## src/rtl/enable_prescaler.sv

```systemverilog
`default_nettype none
// ============================================================================
//  Module      : enable_prescaler
//  Description : Programmable enable-strobe generator. Emits a one-cycle
//                enable_o every (div+1) clocks in continuous mode, or exactly
//                'pulses' strobes followed by a one-cycle done in one-shot
//                mode. Configuration is taken by valid/ready only while idle.
//  Revision    : 1.0  initial release
// ============================================================================
module enable_prescaler #(
  parameter int DIV_WIDTH   = 16,
  parameter int PULSE_WIDTH = 8
) (
  input  logic                   clk,
  input  logic                   reset_n,
  input  logic                   cfg_valid,
  output logic                   cfg_ready,
  input  logic [DIV_WIDTH-1:0]   cfg_div,
  input  logic                   cfg_oneshot,
  input  logic [PULSE_WIDTH-1:0] cfg_pulses,
  input  logic                   start,
  input  logic                   stop,
  output logic                   enable_o,
  output logic                   busy,
  output logic                   done,
  output logic [PULSE_WIDTH-1:0] remaining
);

  localparam logic [DIV_WIDTH-1:0]   c_DIV_ONE   = DIV_WIDTH'(1);
  localparam logic [PULSE_WIDTH-1:0] c_PULSE_ONE = PULSE_WIDTH'(1);

  typedef enum logic [0:0] {
    IDLE = 1'b0,
    RUN  = 1'b1
  } state_t;

  state_t                 r_state;
  logic [DIV_WIDTH-1:0]   r_cnt;
  logic [DIV_WIDTH-1:0]   r_div;
  logic                   r_oneshot;
  logic [PULSE_WIDTH-1:0] r_pulses;
  logic [PULSE_WIDTH-1:0] r_remaining;
  logic                   r_done;

  logic                   w_cfg_hs;
  logic [DIV_WIDTH-1:0]   w_div_eff;
  logic                   w_oneshot_eff;
  logic [PULSE_WIDTH-1:0] w_pulses_eff;
  logic                   w_strobe;

  // Handshake and effective configuration: a configuration accepted in the
  // same cycle as start takes effect immediately, bypassing the registers.
  always_comb begin
    w_cfg_hs      = cfg_valid && (r_state == IDLE);
    w_div_eff     = w_cfg_hs ? cfg_div     : r_div;
    w_oneshot_eff = w_cfg_hs ? cfg_oneshot : r_oneshot;
    w_pulses_eff  = w_cfg_hs ? cfg_pulses  : r_pulses;
    w_strobe      = (r_state == RUN) && (r_cnt == '0);
  end

  // Configuration registers load only on an accepted handshake.
  always_ff @(posedge clk or negedge reset_n) begin
    if (!reset_n) begin
      r_div     <= '0;
      r_oneshot <= 1'b0;
      r_pulses  <= '0;
    end else if (w_cfg_hs) begin
      r_div     <= cfg_div;
      r_oneshot <= cfg_oneshot;
      r_pulses  <= cfg_pulses;
    end
  end

  // Control FSM with prescale counter, pulse budget and done pulse.
  always_ff @(posedge clk or negedge reset_n) begin
    if (!reset_n) begin
      r_state     <= IDLE;
      r_cnt       <= '0;
      r_remaining <= '0;
      r_done      <= 1'b0;
    end else begin
      r_done <= 1'b0;
      case (r_state)
        IDLE: begin
          if (start && !stop) begin
            if (w_oneshot_eff && (w_pulses_eff == '0)) begin
              // Empty one-shot: nothing to emit, report completion directly.
              r_done <= 1'b1;
            end else begin
              r_state     <= RUN;
              r_cnt       <= w_div_eff;
              r_remaining <= w_oneshot_eff ? w_pulses_eff : '0;
            end
          end
        end
        RUN: begin
          if (w_strobe) begin
            r_cnt <= r_div;
          end else begin
            r_cnt <= r_cnt - c_DIV_ONE;
          end

          if (stop) begin
            // Abort: the strobe decoded this cycle still goes out, but the
            // run ends without a done indication.
            r_state     <= IDLE;
            r_remaining <= '0;
          end else if (w_strobe && r_oneshot) begin
            r_remaining <= r_remaining - c_PULSE_ONE;
            if (r_remaining == c_PULSE_ONE) begin
              r_state <= IDLE;
              r_done  <= 1'b1;
            end
          end
        end
        default: begin
          r_state <= IDLE;
        end
      endcase
    end
  end

  // Outputs are decoded purely from registers.
  always_comb begin
    cfg_ready = (r_state == IDLE);
    busy      = (r_state == RUN);
    enable_o  = w_strobe;
    done      = r_done;
    remaining = r_remaining;
  end

endmodule
`default_nettype wire
```

## config.mk

```make
export PLATFORM = ihp-sg13g2
export DESIGN_NAME = enable_prescaler
export DESIGN_NICKNAME = d
export VERILOG_FILES = /design/src/rtl/enable_prescaler.sv
export SDC_FILE = /design/constraint.sdc
export NUM_CORES = 1
export LEC_CHECK = 0
export BUFFER_PORTS_ARGS = -buffer_cell sg13g2_buf_1
export CORE_MARGIN = 20
export CORE_UTILIZATION = 50
export CTS_CLUSTER_SIZE = 6
export DETAILED_ROUTE_END_ITERATION = 12
export PLACE_DENSITY = 0.76
export SYNTH_ARGS = -nofsm -noshare
export SYNTH_HDL_FRONTEND = slang
export SYNTH_SLANG_ARGS = --single-unit
```

## constraint.sdc

```tcl
create_clock -name clk -period 3.23 [get_ports clk]
set_input_delay 0.1615 -clock clk [delete_from_list [all_inputs] [get_ports clk]]
set_output_delay 0.1615 -clock clk [all_outputs]
set_load 0.01 [all_outputs]
```

# After elaboration in Yosys (flattened, before gate mapping)
# Index checks and enable logic that the tools add are counted.
# Widths: inputs -> output; s select.
[totals] mem_bits_ro=0 reg_bits=51 output_inout_bits=12 memories=0 latch_bits=0 mem_bits_rw=0
[op_classes] n_mux=25 div=0 mul=0 n_eq_ne=4 n_reduce_logical=10 shift=0 addsub=2 bitwise_logic=1 magnitude_cmp=0
[ops] operator="$mux 16" n=4
[ops] operator="$mux 8" n=6
[ops] operator="$pmux 16 s2" n=1
[ops] operator="$logic_not 16->1" n=1
[ops] operator="$pmux 8 s2" n=1
[ops] operator="$sub 16x1->16 const B" n=1
[ops] operator="$mux 1" n=11
[ops] operator="$eq 8x1->1 const B" n=1
[ops] operator="$logic_not 8->1" n=1
[ops] operator="$sub 8x1->8 const B" n=1
[ops] operator="$logic_and 1x1->1" n=5
[ops] operator="$pmux 1 s2" n=2
[ops] operator="$ne 3x2->1 const B" n=1
[ops] operator="$reduce_and 3->1" n=1
[ops] operator="$ne 2x1->1 const B" n=1
[ops] operator="$ne 2x2->1 const B" n=1
[ops] operator="$reduce_and 2->1" n=1
[ops] operator="$logic_not 1->1" n=1
[ops] operator="$not 1->1" n=1

# Depth between registers and ports, before layout
[logic_depth] depth_word=8 ltp_mapped=8

# Least setup slack after synthesis
# Ideal clock, no wire load.
[synth_timing] path_kind="reg-to-reg" startpoint="register r_cnt[6]" endpoint="register r_cnt[14]" setup_slack_ns=2.053 path_stages_with_launch=6 arrival_time_ns=1.058 setup_ns=0.119 path_cell_list="dfrbpq_1 > nor4_2 > nand4_1 > or3_1 > or3_1 > nand3_1"
[synth_via] elab_chain_cells=4
[synth_lines] element="start: declaration" line_no="38" rtl="logic [DIV_WIDTH-1:0] r_cnt;"
[synth_lines] element="start signal: assignment" line_no="91" rtl="r_cnt <= w_div_eff;"
[synth_lines] element="start signal: assignment" line_no="98" rtl="r_cnt <= r_div;"
[synth_lines] element="start signal: assignment" line_no="100" rtl="r_cnt <= r_cnt - c_DIV_ONE;"
[synth_lines] element="parallel branches: the longest is 2 deep, another holds $sub 16x1->16"
[synth_lines] element="$mux 16 (*)" line_no="97" rtl="if (w_strobe) begin"
[synth_lines] element="$pmux 16 s2 (*)" line_no="83" rtl="case (r_state)"
# Mark *: on every way between the ends.
# A chain may end at the register's enable or synchronous reset.

# Worst setup path in the final report
[layout_timing] startpoint="register r_cnt[2]" endpoint="output enable_o"
[layout_via] elab_chain_cells=2
[layout_lines] element="$logic_not 16->1" line_no="58" rtl="w_strobe = (r_state == RUN) && (r_cnt == '0);"
[layout_lines] element="$logic_and 1x1->1" line_no="58"
[layout_lines] element="end: declaration" line_no="23" rtl="output logic enable_o,"
# Every way passes these cells.

==> summary.txt <==
Drt
  – Total Wirelength: 9.88 mm
  – Via-to-Cell Ratio: 6.70
  – Count of routing violations after the opening detailed-route iteration: 131
  – Detail Route Antenna Nets: 0
  – Metal4 wire len: 296 um
  – First-pass iteration count of the detailed router: 4
  – Number of design rule violations left after detail routing: 0
  – Drt wl/cell: 27.1 um
  – Detailed-route via count: 2437
  – Wire length on Metal3: 4.39 mm
  – Metal2 wire length: 5.17 mm

Power and ir drop
  – Total leakage power: 268 nW
  – Peak supply drop: 3070 uV
  – Internal portion of total power: 0.00126 W
  – Combinational Power Share: 18.5%
  – Sequential Power Share: 66.5%
  – Share of total power consumed by net switching: 24.1%
  – Pwr/cell area: 300 mW/mm^2
  – Power spent charging and discharging nets: 0.000399 W
  – Clock network power share: 15.1%
  – Total power consumption of the routed design: 0.00165 W

Worst setup path
  – Endpoint arrival time on the critical path: 1.53 ns
  – Launching point of the worst reg2reg path: r_pulses[3]
  – Type of element capturing the critical path: primary output
  – Startpoint class of the critical path: register
  – CP required: 3.07 ns
  – Crit path cell chain: nor4_2, nand4_1, nor2_2, buf_1
  – Crit-path max FO: 8
  – Cell with the largest stage delay on the worst path: nand4_1
  – Kind of critical path: reg2out
  – Terminus of the critical flop-to-flop path: remaining[1]
  – Stage delay of the slowest cell on the critical path: 0.37 ns
  – Reg2Reg Depth: 5
  – Reg-to-reg setup timing slack: 1.63 ns

Logic synthesis
  – Post-Syn Area: 0.00505 sq mm
  – Synthesis Warnings: 1
  – Number of synthesized register bits: 51
  – Biggest area contributors in the synthesized netlist: dfrbpq_1 (49%), mux2_1 (7.2%), a22oi_1 (5.4%)
  – Syn Inst Count: 302
  – Syn_nets: 332
  – Post-synthesis sequential area ratio: 49.5%
  – Most area-hungry cell type in the Yosys netlist: dfrbpq_1
  – Syn avg cell area: 16.7 sq um
  – Share of the synthesized area in the top cell type: 49.5%
  – Number of different library cells in the post-synthesis netlist: 32

GRT
  – Antenna violations before repair: 0
  – Number of global-route vias before repair: 2537
  – Pin count of the biggest net entering global routing: 9
  – Wire length of the first global-routing pass: 15.8 mm
  – Fraction of Metal2 tracks used by global routing: 17.7%
  – GR Metal3 Demand/Resource: 11.3%
  – GR Overflow Total: 0
  – Metal4 demand-to-capacity share in global routing: 0%
  – Top Usage Layer GRT: Metal2
  – All-Layer GR Usage: 7.05%

Clock network
  – TritonCTS clock tree: built
  – Number of buffers inserted by post-CTS setup repair: 0
  – Number of clock buffers inserted by TritonCTS: 9
  – Clock root cell: buf_4
  – Number of H-tree levels: 3
  – Post-cts gate resize count: 0
  – Clock insertion delay at the later pin of the skew report: 0.23 ns
  – Hold-fix buffer count after cts: 0
  – CTS clk-pin slew, worst paths: 0.05 ns
  – CTS sink count: 51
  – Buffers from clock root to sink, at most: 2

Cells and area
  – Layout area overhead: 9.38%
  – Diode insertion count for antenna repair: 0
  – Net count reported at finish: 391
  – Most common cell after layout, fill and taps aside: buf_1
  – Fraction of final layout cells sized beyond drive strength 1: 4.40%
  – Non-filler instance count after layout: 364
  – Most frequent cells in the layout: buf_1 (63), dfrbpq_1 (51), nand2_1 (29)

Timing
  – Post-route clock period utilization: 52.2%
  – Top achievable clock speed: 593 MHz
  – Pins over their fanout limit: 0
  – Worst slew margin: 76.3%
  – Tightest Pin Transition: 0.593 ns
  – Number of max-slew violations in the final report: 0
  – Post-layout worst setup margin: 1.54 ns
  – Time the final worst path needs with I/O delays and setup: 1.69 ns
  – Final hold vios: 0
  – Clk_skew: 0.00971 ns
  – Setup-violating endpoint count in the final report: 0
  – RSZ-0062 raised after global routing: no
  – Summed negative setup slack over all endpoints: 0 ns

Floorplan
  – Top-level port count: 42
  – Die extent in y: 140 um
  – Number of rows in the core area: 25
  – Total Die Area: 0.0197 sq mm
  – Starting utilization of the core area: 53.3%
  – Width of the die: 140 um
  – Placeable core region: 0.00948 sq mm
  – Well-tap cell count: 0

Worst hold path
  – Worst Hold Endpoint: r_div[13]
  – Worst Hold Launch: cfg_div[13]
  – Class of the tightest hold or removal check: in2reg
  – Number of cells on the worst hold path: 3

Place
  – Placed cells: 350
  – HPWL after detailed placement: 7.70 mm
  – Placer congestion estimate: 0.488
  – I/O Buffers: 41
  – Placement-stage worst setup slack: 1.55 ns

Run status
  – Run status: finished clean

Run
  – Count of maximum capacitance violations: 0
## worst max path at each step
stage                  start           end  depth (start not counted)  slack, ns
3_3_place_gp   cfg_pulses[3]  remaining[1]                          6       1.59
3_5_place_dp   cfg_pulses[3]  remaining[7]                          6       1.55
5_1_grt             r_cnt[2]      enable_o                          4       1.38
4_1_cts             r_cnt[2]      enable_o                          4       1.53
2_1_floorplan       r_cnt[6]     r_cnt[14]                          5       2.05
6_report            r_cnt[2]      enable_o                          4       1.54
## final cells by class
type	count	area (sq um)
clock buffers	9	131
clock inverters	5	27.2
fillers	525	3960
inverters	19	103
multi-input cells	217	2310
flip-flops and latches	51	2500
repair buffers	63	457
## cell usage after synthesis
cell	n
mux2_1	20
nor2_1	22
a21oi_1	10
a221oi_1	4
nor3_1	11
xor2_1	2
o21ai_1	15
nand4_1	12
a22oi_1	25
nor4_2	4
nand3_1	19
buf_1	8
nor2b_2	1
xnor2_1	2
buf_8	1
buf_4	1
and2_1	4
and4_1	3
nor2_2	1
dfrbpq_1	51
or4_1	3
inv_1	19
or3_2	1
a21o_1	1
or3_1	3
or2_1	2
nor2b_1	7
nor4_1	8
buf_2	5
nand3b_1	4
nand2b_1	4
nand2_1	29
## stage by stage
step                util (%)  hold slack, ns  instance area [sq um]
floorplan                  -           0.214                   5050
global placement        56.6           0.282                   5370
detailed placement      56.6           0.292                   5370
CTS                     58.3          0.0992                   5520
global route            58.3          0.0892                   5520
finish                  58.3           0.116                   5520
## worst max-delay path, delay by kind of cell (launching register included)
kind,cells,cell delay [ns]
DFF,1,0.22
and+or+nand+nor,3,0.92
buffers and inverters,1,0.15
## sequential cells by signal (all words and copies together), names as in the netlist
| signal | cells |
|---|---|
| busy | 1 |
| r_pulses | 8 |
| remaining | 8 |
| r_cnt | 16 |
| r_div | 16 |
| r_oneshot | 1 |
| done | 1 |
## metal layers
layer   part of all wire (%)  vias up
Metal4                   3.0        2
Metal3                    44       62
Metal2                    52     1120
Metal1                     -     1253
Metal5                  0.29        -
## cell families (layout without fill, tap and decap cells)
| logic type | after synthesis | in the layout | share of synthesized area (%) |
|---|---|---|---|
| simple gates | 138 | 138 | 26.1 |
| xor+xnor | 4 | 4 | 1.15 |
| mux | 20 | 20 | 7.19 |
| compound gates | 55 | 55 | 11.3 |
| flops | 51 | 51 | 49.5 |
| buf+inv | 34 | 96 | 4.85 |
## power by group through the flow
stage	registers, W	clock network [W]	logic (W)
2_1_floorplan	0.00109	0	0.000213
3_3_place_gp	0.00111	0	0.000295
3_5_place_dp	0.00111	0	0.000302
4_1_cts	0.00110	0.000253	0.000305
5_1_grt	0.00111	0.000273	0.000341
6_report	0.00110	0.000249	0.000305
(Power assumes the default switching activity.)
